===== config.mk =====
export PLATFORM = ihp-sg13g2
export DESIGN_NAME = lcd_responder
export DESIGN_NICKNAME = d
export VERILOG_FILES = /design/src/rtl/lcd_responder.sv
export SDC_FILE = /design/constraint.sdc
export NUM_CORES = 1
export LEC_CHECK = 0
export ABC_CLOCK_PERIOD_IN_PS = 1400
export BUFFER_PORTS_ARGS = -buffer_cell sg13g2_buf_2
export CORE_MARGIN = 20
export CORE_UTILIZATION = 45
export DETAILED_ROUTE_END_ITERATION = 8
export PLACE_DENSITY = 0.64
export SYNTH_ARGS = -nofsm -noshare
export SYNTH_HDL_FRONTEND = slang
export SYNTH_SLANG_ARGS = --single-unit

===== constraint.sdc =====
create_clock -name CLK -period 1.4 [get_ports CLK]
set_input_delay 0.14 -clock CLK [delete_from_list [all_inputs] [get_ports CLK]]
set_output_delay 0.14 -clock CLK [all_outputs]
set_load 0.005 [all_outputs]

===== src/rtl/lcd_responder.sv =====
// HD44780-compatible bus responder: decodes host strobes, tracks AC and display
// flags, and answers busy/address status reads.
module lcd_responder #(
  parameter int BUSY_CYCLES = 37,
  parameter int LONG_CYCLES = 1520
) (
  input  logic       CLK,
  input  logic       RESET_N,
  input  logic [3:0] LCD_D,
  input  logic       LCD_E,
  input  logic       LCD_RW,
  input  logic       LCD_RS,
  output logic [3:0] LCD_D_OUT,
  output logic       LCD_D_OE,
  output logic       busy_flag,
  output logic       cmd_valid,
  output logic       cmd_rs,
  output logic [7:0] cmd_byte,
  output logic [6:0] addr,
  output logic       mode4bit,
  output logic       display_on,
  output logic       cursor_on,
  output logic       blink_on,
  output logic       entry_id,
  output logic       entry_s,
  output logic       protocol_err
);

  localparam int MAX_CYCLES = (LONG_CYCLES > BUSY_CYCLES) ? LONG_CYCLES : BUSY_CYCLES;
  localparam int CW = $clog2(MAX_CYCLES + 1);

  logic          e_s, e_s_d, rw_s, rs_s;
  logic [3:0]    d_s;
  logic          phase;   // 0 = expecting high nibble, 1 = expecting low nibble
  logic [3:0]    hi_nib;
  logic [CW-1:0] count;

  logic          fall, busy, byte_done, wr_ok, wr_err;
  logic [7:0]    byte_in;

  assign fall      = e_s_d & ~e_s;
  assign busy      = (count != '0);
  assign busy_flag = busy;

  always_comb begin
    byte_done = fall & (~mode4bit | phase);
    byte_in   = mode4bit ? {hi_nib, d_s} : {d_s, 4'b0000};
    wr_ok     = byte_done & ~rw_s & ~busy;
    wr_err    = byte_done & ~rw_s & busy;
  end

  always_ff @(posedge CLK) begin
    if (!RESET_N) begin
      e_s          <= 1'b0;
      e_s_d        <= 1'b0;
      rw_s         <= 1'b0;
      rs_s         <= 1'b0;
      d_s          <= 4'h0;
      phase        <= 1'b0;
      hi_nib       <= 4'h0;
      count        <= '0;
      LCD_D_OUT    <= 4'h0;
      LCD_D_OE     <= 1'b0;
      cmd_valid    <= 1'b0;
      cmd_rs       <= 1'b0;
      cmd_byte     <= 8'h00;
      addr         <= 7'h00;
      mode4bit     <= 1'b0;
      display_on   <= 1'b0;
      cursor_on    <= 1'b0;
      blink_on     <= 1'b0;
      entry_id     <= 1'b1;
      entry_s      <= 1'b0;
      protocol_err <= 1'b0;
    end else begin
      e_s          <= LCD_E;
      e_s_d        <= e_s;
      d_s          <= LCD_D;
      rw_s         <= LCD_RW;
      rs_s         <= LCD_RS;
      cmd_valid    <= 1'b0;
      protocol_err <= wr_err;
      LCD_D_OE     <= e_s & rw_s;

      if (rs_s)
        LCD_D_OUT <= 4'h0;
      else if (mode4bit && phase)
        LCD_D_OUT <= addr[3:0];
      else
        LCD_D_OUT <= {busy, addr[6:4]};

      if (busy)
        count <= count - 1'b1;

      // Reads advance the nibble phase too, so host and responder stay paired.
      if (fall && mode4bit) begin
        phase <= ~phase;
        if (!phase)
          hi_nib <= d_s;
      end

      if (wr_ok) begin
        cmd_valid <= 1'b1;
        cmd_rs    <= rs_s;
        cmd_byte  <= byte_in;
        if (rs_s) begin
          addr  <= entry_id ? addr + 7'd1 : addr - 7'd1;
          count <= CW'(BUSY_CYCLES);
        end else begin
          if (byte_in != 8'd0)
            count <= (byte_in <= 8'd3) ? CW'(LONG_CYCLES) : CW'(BUSY_CYCLES);
          casez (byte_in)
            8'b1???????: addr <= byte_in[6:0];
            8'b01??????: begin end  // CGRAM address: AC untouched
            8'b001?????: begin
              mode4bit <= ~byte_in[4];
              phase    <= 1'b0;
            end
            8'b0001????: begin
              if (!byte_in[3])
                addr <= byte_in[2] ? addr + 7'd1 : addr - 7'd1;
            end
            8'b00001???: begin
              display_on <= byte_in[2];
              cursor_on  <= byte_in[1];
              blink_on   <= byte_in[0];
            end
            8'b000001??: begin
              entry_id <= byte_in[1];
              entry_s  <= byte_in[0];
            end
            8'b0000001?: addr <= 7'h00;
            8'b00000001: begin
              addr     <= 7'h00;
              entry_id <= 1'b1;
            end
            default: begin end
          endcase
        end
      end
    end
  end

endmodule

==> out/results.ini, run 1 <==
[synth]
syn_inst=325
synth_area_leaders=dfrbpq_1, a21oi_1, and2_1, o21ai_1, nand2_1
ys.flop_type=dfrbpq_1
ys_ff_latch=53
yosys_warnings=1
syn_area_um2=5180
synth.distinct_cells=31
synth_most_common_cell=dfrbpq_1
ys_seq_area_share_pct=50.1
postSynthAreaPerCell_um2=15.9
synth_top_area_share_pct=50.1
synth_commonest_cells=dfrbpq_1, nand2_1, a21oi_1
synth_top_area_cell=dfrbpq_1

[clock_network]
cts_tree=built
cts_buffers=9
clk_latency_ns=0.23
h-tree-depth=3
clk_path_buf_depth=2
clkTransAtPathRegs_ns=0.05
root_buffer=buf_4
clock_sinks=53

[flow_run]
drv_cap=0

[floorplan]
start_util_pct=47.4
core_area_um2=10900
dieArea_um2=21700
n_tap_cell=0
fp.dieH_um=147
rows=27
die_w_um=147
num_io_pins=39

[place]
placed_area_um2=6130
port_buffers=38
hpwl_um=8130
gp_congestion=0.486
dp_cells=448
place_worst_setup_slack_ns=0.0136

[routing]
drt_iter0_drc=162
wl_um=10300
post_drt_wl_per_cell_um=22.1
num_vias=2625
antenna_left=0
drtPass1Iterations=4
drc=0
vias_per_cell=5.62

[timing]
slew_headroom_pct=88.4
fin_crit_sh_pct=95.0
finalHoldViolCount=0
drv_fanout=0
whs_ns=0.0497
setup_ws_ns=0.0696
slew_viol_final=0
worstMarginPinSlew_ns=0.290
period_minus_slack_ns=1.33
setup_viol_count_final=0
skew_ns=0.00768
max_clock_freq_mhz=752

[final_layout]
drive_above_1_share_pct=15.8
fill_cells=634
num_antenna_cells=0
final_nets=475
finalInstanceArea_um2=6400
area_growth_syn_to_layout_pct=23.5
layout.cells.non_filler=467

[worst_setup_path]
critPathMaxStageDelay_ns=0.20
worstSetupPathType=register to register
worst_path_max_delay_cell=dfrbpq_2
cpLargestDelayFamily=simple AND/OR/NAND/NOR gates
path_buf_inv=1
path_cells=nor4_2 -> nand3_1 -> buf_4 -> or2_1 -> nor4_2 -> mux2_1 -> and2_1
worstSetupStartpointType=register
cp_common_cell=nor4_2
required_ns=1.52
arrival_ns=1.45
critPathCaptureType=register
path_max_fanout=4

[pwr]
p_total_uw=3460
peakVddDrop_v=0.0101
p_per_area_nw_per_um2=541
p_leak_uw=0.305

[hold_path]
hp-class=input pin to register

[global_route]
gr-usage-all-layers_pct=6.52
grt_pass1_vias=2612
grt-ovfl-total=0
antenna_found_initial=0
grt_max_degree=9
grt_pass1_wl_um=16100

[run_status]
status=finished, final reports clean

-- report_power, final --
part | internal, uW | switching [uW]
registers | 2200 | 51.3
clock network | 244 | 330
logic | 300 | 335
total | 2740 | 717
-- repair_timing --
item	4_1_cts	5_1_grt
hold buffers	0	0
setup buffers	0	7
setup endpoints to repair	0	30
hold endpoints to repair	0	0
resized for setup	0	17
-- final timing paths --
| kind | start | endpoint | slack (ns) | depth (start not counted) |
|---|---|---|---|---|
| setup / recovery | count[1] | mode4bit | 0.07 | 7 |
| hold reg to reg | rw_s | LCD_D_OE | 0.28 | 1 |
| hold / removal | LCD_RS | rs_s | 0.05 | 2 |
| setup reg to reg | count[1] | mode4bit | 0.07 | 7 |
-- kinds of logic after synthesis --
logic type,after synthesis,share of synthesized area [%]
buffers and inverters,26,3.43
DFF,53,50.1
other,1,0.140
muxes,10,3.50
AOI/OAI and AO/OA,67,12.6
xor gates and xnor gates,6,1.68
and+or+nand+nor,162,28.5
-- metrics by stage --
step	util (%)	TNS [ns]
floorplan	-	0
global placement	56.2	0
detailed placement	56.2	0
CTS	57.5	0
global route	58.5	-0.0477
finish	58.5	0
-- state kept, by name (all words and copies together), names as in the netlist, 4 cells and up --
signal	count
LCD_D_OUT	4
addr	7
cmd_byte	8
count	11
d_s	4
hi_nib	4
-- placed cells by master (no fill, tap or decap) --
cell type	instances
a21oi_1	28
a21oi_2	2
inv_1	14
xor2_1	3
nor3_1	15
a21o_1	6
nand2_1	30
dfrbpq_1	51
nor2_2	2
xnor2_1	3
nand4_1	10
nand2b_1	8
buf_2	50
or3_1	2
nand3b_1	5
a22oi_1	3
and2_1	24
dfrbpq_2	2
tiehi	53
buf_4	10
mux2_1	10
nor2b_1	10
a21o_2	1
or2_1	7
nor2_1	26
nor4_2	4
and2_2	1
a221oi_1	2
nand3_1	12
nor3_2	2
and3_1	2
buf_1	42
o21ai_1	25
or4_1	2
-- final cells by class --
type | instances | area [um^2] | share of cell area, %
Inverter | 11 | 59.9 | 0.936
Multi-Input combinational cell | 245 | 2430 | 38.0
Timing Repair Buffer | 93 | 773 | 12.1
Tie cell | 53 | 385 | 6.01
Clock buffer | 9 | 131 | 2.04
Sequential cell | 53 | 2600 | 40.7
Clock inverter | 3 | 16.3 | 0.255
-- per-layer routing --
layer	wire (um)	up-vias	global-route usage, %
Metal5	55	-	0
Metal4	378	4	0
Metal3	4340	64	10.1
Metal2	5530	1163	16.9
Metal1	-	1394	-
No activity file was read; power rests on OpenSTA's default activity.
==> run 2, diff against run 1 <==
--- a/config.mk
+++ b/config.mk
@@ -5,12 +5,14 @@
 export SDC_FILE = /design/constraint.sdc
 export NUM_CORES = 1
 export LEC_CHECK = 0
-export ABC_CLOCK_PERIOD_IN_PS = 1400
+export ABC_CLOCK_PERIOD_IN_PS = 1700
 export BUFFER_PORTS_ARGS = -buffer_cell sg13g2_buf_2
+export CAP_MARGIN = 20
 export CORE_MARGIN = 20
 export CORE_UTILIZATION = 45
 export DETAILED_ROUTE_END_ITERATION = 8
-export PLACE_DENSITY = 0.64
+export HOLD_SLACK_MARGIN = 0.05
+export PLACE_DENSITY = 0.62
 export SYNTH_ARGS = -nofsm -noshare
 export SYNTH_HDL_FRONTEND = slang
 export SYNTH_SLANG_ARGS = --single-unit
==> constraint.sdc (replaced) <==
create_clock -name CLK -period 1.7 [get_ports CLK]
set_input_delay 0.17 -clock CLK [delete_from_list [all_inputs] [get_ports CLK]]
set_output_delay 0.17 -clock CLK [all_outputs]
set_load 0.005 [all_outputs]
==> out/results.ini, run 2 (synthesis gave the netlist of run 1 again) <==
[final_layout]
top_register=count
top_regs=count (11), cmd_byte (8), addr (7)
postLayoutCoreUtil_pct=55.9  ; -2.7 points
final_cell_mix=dfrbpq_1, tiehi, buf_2, nand2_1, a21oi_1
drive_above_1_share_pct=12.2  ; -3.7 points
fill_cells=657  ; +3.6%
layout.cells.non_filler=436  ; -6.6%
num_antenna_cells=0  ; unchanged
final_nets=444  ; -6.5%
largest_register_ffs=11  ; unchanged
area_growth_syn_to_layout_pct=17.9

[clock_network]
clock_sinks=53  ; unchanged
postCtsSetupRepairBufs=0  ; unchanged
cts_buffers=9  ; unchanged
clkTransAtPathRegs_ns=0.05  ; about the same
root_buffer=buf_4
cts_resized=0  ; unchanged
clk_path_buf_depth=2  ; unchanged
h-tree-depth=3  ; unchanged
clk_latency_ns=0.24  ; about the same
hold_buffers=0  ; unchanged
cts_tree=built

[routing]
wl_metal3_um=4170  ; -3.9%
num_vias=2457  ; -6.4%
drt_iter0_drc=105  ; -35%
vias_per_cell=5.64  ; +0.26%
wl_metal2_um=5290  ; -4.3%
post_drt_wl_per_cell_um=22.2  ; +0.57%
drc=0  ; unchanged
wl_metal4_um=208  ; -45%
wl_um=9670  ; -6.1%
drtPass1Iterations=4  ; unchanged
antenna_left=0  ; unchanged

[worst_setup_path]
rr_endpoint=cmd_rs
critPathCaptureType=register
cp_common_cell=buf_1
worst_path_max_delay_cell=nor2_1
path_max_fanout=6  ; +2
worstSetupPathType=register to register
worstSetupEndpoint=cmd_rs
required_ns=1.81  ; +0.29 ns
path_cells=nor4_2 -> nand3_1 -> buf_1 -> nor2_1 -> buf_1 -> nand2_1 -> a21oi_1
r2r_setup_slack_ns=0.20  ; +0.13 ns
crit_start=count[5]
worstSetupStartpointType=register
critPathMaxStageDelay_ns=0.24  ; +0.04 ns
r2r-start=count[5]
reg2reg_depth=7  ; unchanged
arrival_ns=1.61  ; +0.16 ns

[pwr]
p_total_uw=2760  ; -20%
peakVddDrop_v=0.00659  ; -35%
p_sw_uw=557  ; -22%
pwr-share-clk_pct=16.5  ; about the same
p_per_area_nw_per_um2=453  ; -16%
p_leak_uw=0.314  ; +3.1%
internal_power_uw=2210  ; -19%
p_comb_share_pct=16.1  ; -2.3 points
pwr-share-seq_pct=67.4  ; +2.4 points
netSwitchingFraction_pct=20.2  ; -0.57 points

[floorplan]
rows=27  ; unchanged
dieArea_um2=21700  ; unchanged
fp.dieH_um=147  ; unchanged
start_util_pct=47.4  ; unchanged
die_w_um=147  ; unchanged
core_area_um2=10900  ; unchanged
n_tap_cell=0  ; unchanged
num_io_pins=39  ; unchanged

[timing]
fin_crit_sh_pct=88.5  ; -6.5 points
period_minus_slack_ns=1.50  ; +0.175 ns
rsz0062_at_grt=no
max_clock_freq_mhz=664  ; -12%
worstMarginPinSlew_ns=0.266  ; -0.0235 ns
slew_viol_final=0  ; unchanged
finalHoldViolCount=0  ; unchanged
setup_tns_ns=0  ; unchanged
slew_headroom_pct=89.4  ; +0.94 points
skew_ns=0.00451  ; -0.00317 ns
setup_viol_count_final=0  ; unchanged
whs_ns=0.0800  ; +0.0303 ns
drv_fanout=0  ; unchanged

[place]
dp_cells=424  ; -5.4%
hpwl_um=7690  ; -5.5%
gp_congestion=0.477  ; -1.9%
port_buffers=38  ; unchanged

[global_route]
antenna_found_initial=0  ; unchanged
busiest_layer=Metal2
gr-usage-all-layers_pct=6.21  ; -0.31 points
grt_util_metal2_pct=16.0  ; -0.86 points
grt_max_degree=9  ; unchanged
grt_pass1_wl_um=15300  ; -5.3%
grt_util_metal3_pct=9.50  ; -0.55 points
grt_pass1_vias=2454  ; -6.0%
grt-ovfl-total=0  ; unchanged
grt_use_metal4_pct=0.150  ; +0.15 points

[run_status]
status=finished, final reports clean

[flow_run]
drv_cap=0  ; unchanged

[hold_path]
hp-class=input pin to register

## run 2: worst min-delay path by stage
| stage | startpoint | endpoint | slack [ns] | cells after the start |
|---|---|---|---|---|
| 3_5_place_dp | rw_s | LCD_D_OE | 0.27 | 1 |
| 5_1_grt | LCD_D[1] | d_s[1] | 0.06 | 2 |
| 2_1_floorplan | rw_s | LCD_D_OE | 0.25 | 1 |
| 4_1_cts | LCD_D[0] | d_s[0] | 0.07 | 2 |
| 3_3_place_gp | rw_s | LCD_D_OE | 0.27 | 1 |
| 6_report | LCD_D[0] | d_s[0] | 0.08 | 2 |
## run 2: through the flow
step	setup WS [ns]	instance area, um^2
2_1_floorplan	0.309	5560
3_3_place_gp	0.178	5960
3_5_place_dp	0.178	5960
4_1_cts	0.154	6110
5_1_grt	0.0282	6110
6_report	0.195	6110
## run 2: layout make-up
type | instances | area (um^2) | share of cell area (%)
clock buffer | 9 | 131 | 2.14
clock inverter | 3 | 16.3 | 0.267
inverter | 11 | 59.9 | 0.981
multi-input combinational | 245 | 2400 | 39.3
sequential | 53 | 2600 | 42.5
tie | 53 | 385 | 6.30
timing repair buffer | 62 | 521 | 8.53
## run 2: worst max-delay path: cells and delay by family (launching register included)
family,cells,cell delay [ns]
AOI/OAI and AO/OA,1,0.07
buffers and inverters,2,0.36
DFF,1,0.22
and+or+nand+nor,4,0.73
## run 2: power by group through the flow
stage          clock, uW  sequential [uW]  combinational (uW)
5_1_grt              522             1870                 504
3_5_place_dp           0             1890                 446
2_1_floorplan          0             1870                 342
3_3_place_gp           0             1880                 439
6_report             455             1860                 445
4_1_cts              481             1860                 450
## run 2: metal layers
metal,share of wire (%),vias to the layer above
Metal5,0,-
Metal4,2.2,0
Metal3,43,56
Metal2,55,1072
Metal1,-,1329
==> run 3, diff against run 2 <==
--- a/config.mk
+++ b/config.mk
@@ -8,7 +8,6 @@
 export ABC_CLOCK_PERIOD_IN_PS = 1700
 export BUFFER_PORTS_ARGS = -buffer_cell sg13g2_buf_2
 export CAP_MARGIN = 20
-export CORE_MARGIN = 20
 export CORE_UTILIZATION = 45
 export DETAILED_ROUTE_END_ITERATION = 8
 export HOLD_SLACK_MARGIN = 0.05
==> out/results.ini, run 3 (synthesis gave the netlist of run 1 again) <==
[global_route]
grt_max_degree=9  ; unchanged
grt_pass1_vias=2519  ; +2.6%
antenna_found_initial=0  ; unchanged
gr-usage-all-layers_pct=7.07  ; +0.86 points
grt_pass1_wl_um=15800  ; +3.4%
grt-ovfl-total=0  ; unchanged

[worst_setup_path]
critPathCaptureType=register
rr_endpoint=mode4bit
path_max_fanout=8  ; +2
r2r-start=count[5]
reg2reg_depth=6  ; -1
crit_start=count[5]
arrival_ns=1.66  ; +0.05 ns
required_ns=1.84  ; +0.03 ns
r2r_setup_slack_ns=0.18  ; about the same
worstSetupPathType=register to register
worstSetupStartpointType=register

[floorplan]
fp.dieH_um=142  ; -3.4%
rows=28  ; +3.7%
die_w_um=142  ; -3.4%
dieArea_um2=20200  ; -6.7%
n_tap_cell=0  ; unchanged
core_area_um2=11300  ; +3.2%
start_util_pct=45.9  ; -1.5 points
num_io_pins=39  ; unchanged

[clock_network]
postCtsSetupRepairBufs=0  ; unchanged
cts_buffers=9  ; unchanged
clk_latency_ns=0.24  ; about the same
clock_sinks=53  ; unchanged
cts_tree=built
clk_path_buf_depth=2  ; unchanged
root_buffer=buf_4
cts_resized=0  ; unchanged
h-tree-depth=3  ; unchanged
hold_buffers=0  ; unchanged
clkTransAtPathRegs_ns=0.06  ; about the same

[place]
hpwl_um=7590  ; -1.3%
port_buffers=38  ; unchanged
placed_area_um2=5990  ; +0.46%
gp_congestion=0.470  ; -1.4%

[final_layout]
final_nets=454  ; +2.3%
area_growth_syn_to_layout_pct=20.3
finalInstanceArea_um2=6230  ; +2.1%
largest_register_ffs=11  ; unchanged
top_regs=count (11), cmd_byte (8), addr (7)
final_cell_mix=dfrbpq_1, tiehi, buf_2, nand2_1, a21oi_1
num_antenna_cells=0  ; unchanged
top_register=count
drive_above_1_share_pct=11.7  ; -0.50 points

[routing]
wl_metal2_um=5210  ; -1.5%
num_vias=2526  ; +2.8%
wl_metal4_um=390  ; +88%
antenna_left=0  ; unchanged
drt_iter0_drc=226  ; +120%
drc=0  ; unchanged
vias_per_cell=5.66  ; +0.50%
post_drt_wl_per_cell_um=22.4  ; +1.1%
wl_metal3_um=4330  ; +3.8%
wl_um=10000  ; +3.4%
drtPass1Iterations=4  ; unchanged

[timing]
period_minus_slack_ns=1.52  ; +0.0109 ns
slew_headroom_pct=89.3  ; about the same
skew_ns=0.0106  ; +0.00607 ns
worstMarginPinSlew_ns=0.268  ; +0.00133 ns
finalHoldViolCount=0  ; unchanged
setup_viol_count_final=0  ; unchanged
max_clock_freq_mhz=660  ; -0.72%
drv_fanout=0  ; unchanged
rsz0062_at_grt=no
slew_viol_final=0  ; unchanged
fin_crit_sh_pct=89.2  ; +0.64 points
setup_tns_ns=0  ; unchanged

[hold_path]
hp-class=input pin to register
min_delay_worst_endpoint=rw_s
hp-start=LCD_RW
holdPathStages=2  ; unchanged

[run_status]
status=finished, final reports clean

[pwr]
internal_power_uw=2220  ; +0.55%
p_leak_uw=0.338  ; +7.6%
p_total_uw=2810  ; +1.7%
pwr-share-clk_pct=17.0  ; +0.5 points
p_sw_uw=591  ; +6.1%
p_per_area_nw_per_um2=451  ; -0.37%
peakVddDrop_v=0.00456  ; -31%
netSwitchingFraction_pct=21.0  ; +0.88 points
pwr-share-seq_pct=66.3  ; -1.1 points
p_comb_share_pct=16.7  ; +0.6 points

[flow_run]
drv_cap=0  ; unchanged

run 3: cell count changes in the layout (fill, tap and decap cells not counted), sizes merged:
cell / delta
buf: +4
dlygate4sd3: +6
run 3: metal layers:
layer / track usage (%) / vias up / part of all wire (%)
Metal5: 0 / - / 0.67
Metal3: 10.8 / 61 / 43
Metal4: 0.139 / 7 / 3.9
Metal1: - / 1351 / -
Metal2: 18.2 / 1107 / 52
run 3: worst max-delay path: stages, from the launching register on:
cell,delay (ns)
dfrbpq_1,0.22
nor4_2,0.21
nand3_1,0.25
or2_1,0.26
nor4_2,0.20
mux2_1,0.20
and2_1,0.08
run 3: power by group through the flow:
| stage | registers (uW) | clock network [uW] | logic [uW] |
|---|---|---|---|
| 4_1_cts | 1860 | 507 | 459 |
| 6_report | 1860 | 479 | 469 |
| 3_3_place_gp | 1880 | 0 | 448 |
| 2_1_floorplan | 1870 | 0 | 342 |
| 3_5_place_dp | 1890 | 0 | 454 |
| 5_1_grt | 1870 | 556 | 525 |
run 3: through the flow:
| stage | instances | worst slack, ns | hold slack, ns | util [%] |
|---|---|---|---|---|
| final | 446 | 0.184 | 0.0875 | 55.2 |
| after CTS | 440 | 0.175 | 0.0551 | 54.4 |
| after global routing | 446 | 0.0203 | 0.0568 | 55.2 |
| after global placement | 428 | 0.197 | 0.271 | 53.1 |
| after detailed placement | 428 | 0.171 | 0.272 | 53.1 |
| after floorplan | 377 | 0.309 | 0.252 | - |
run 3: worst max path at each step:
| stage | to | depth (start not counted) |
|---|---|---|
| after floorplan | mode4bit | 8 |
| after global placement | mode4bit | 6 |
| after detailed placement | mode4bit | 6 |
| after CTS | mode4bit | 6 |
| after global routing | count[4] | 7 |
| final | mode4bit | 6 |
run 3: area by class of cell:
type,instances,area (um^2)
Sequential cell,53,2600
Clock buffer,9,131
Timing Repair Buffer,72,646
Multi-Input combinational cell,245,2400
Inverter,11,59.9
Tie cell,53,385
Fill cell,653,5050
Clock inverter,3,16.3
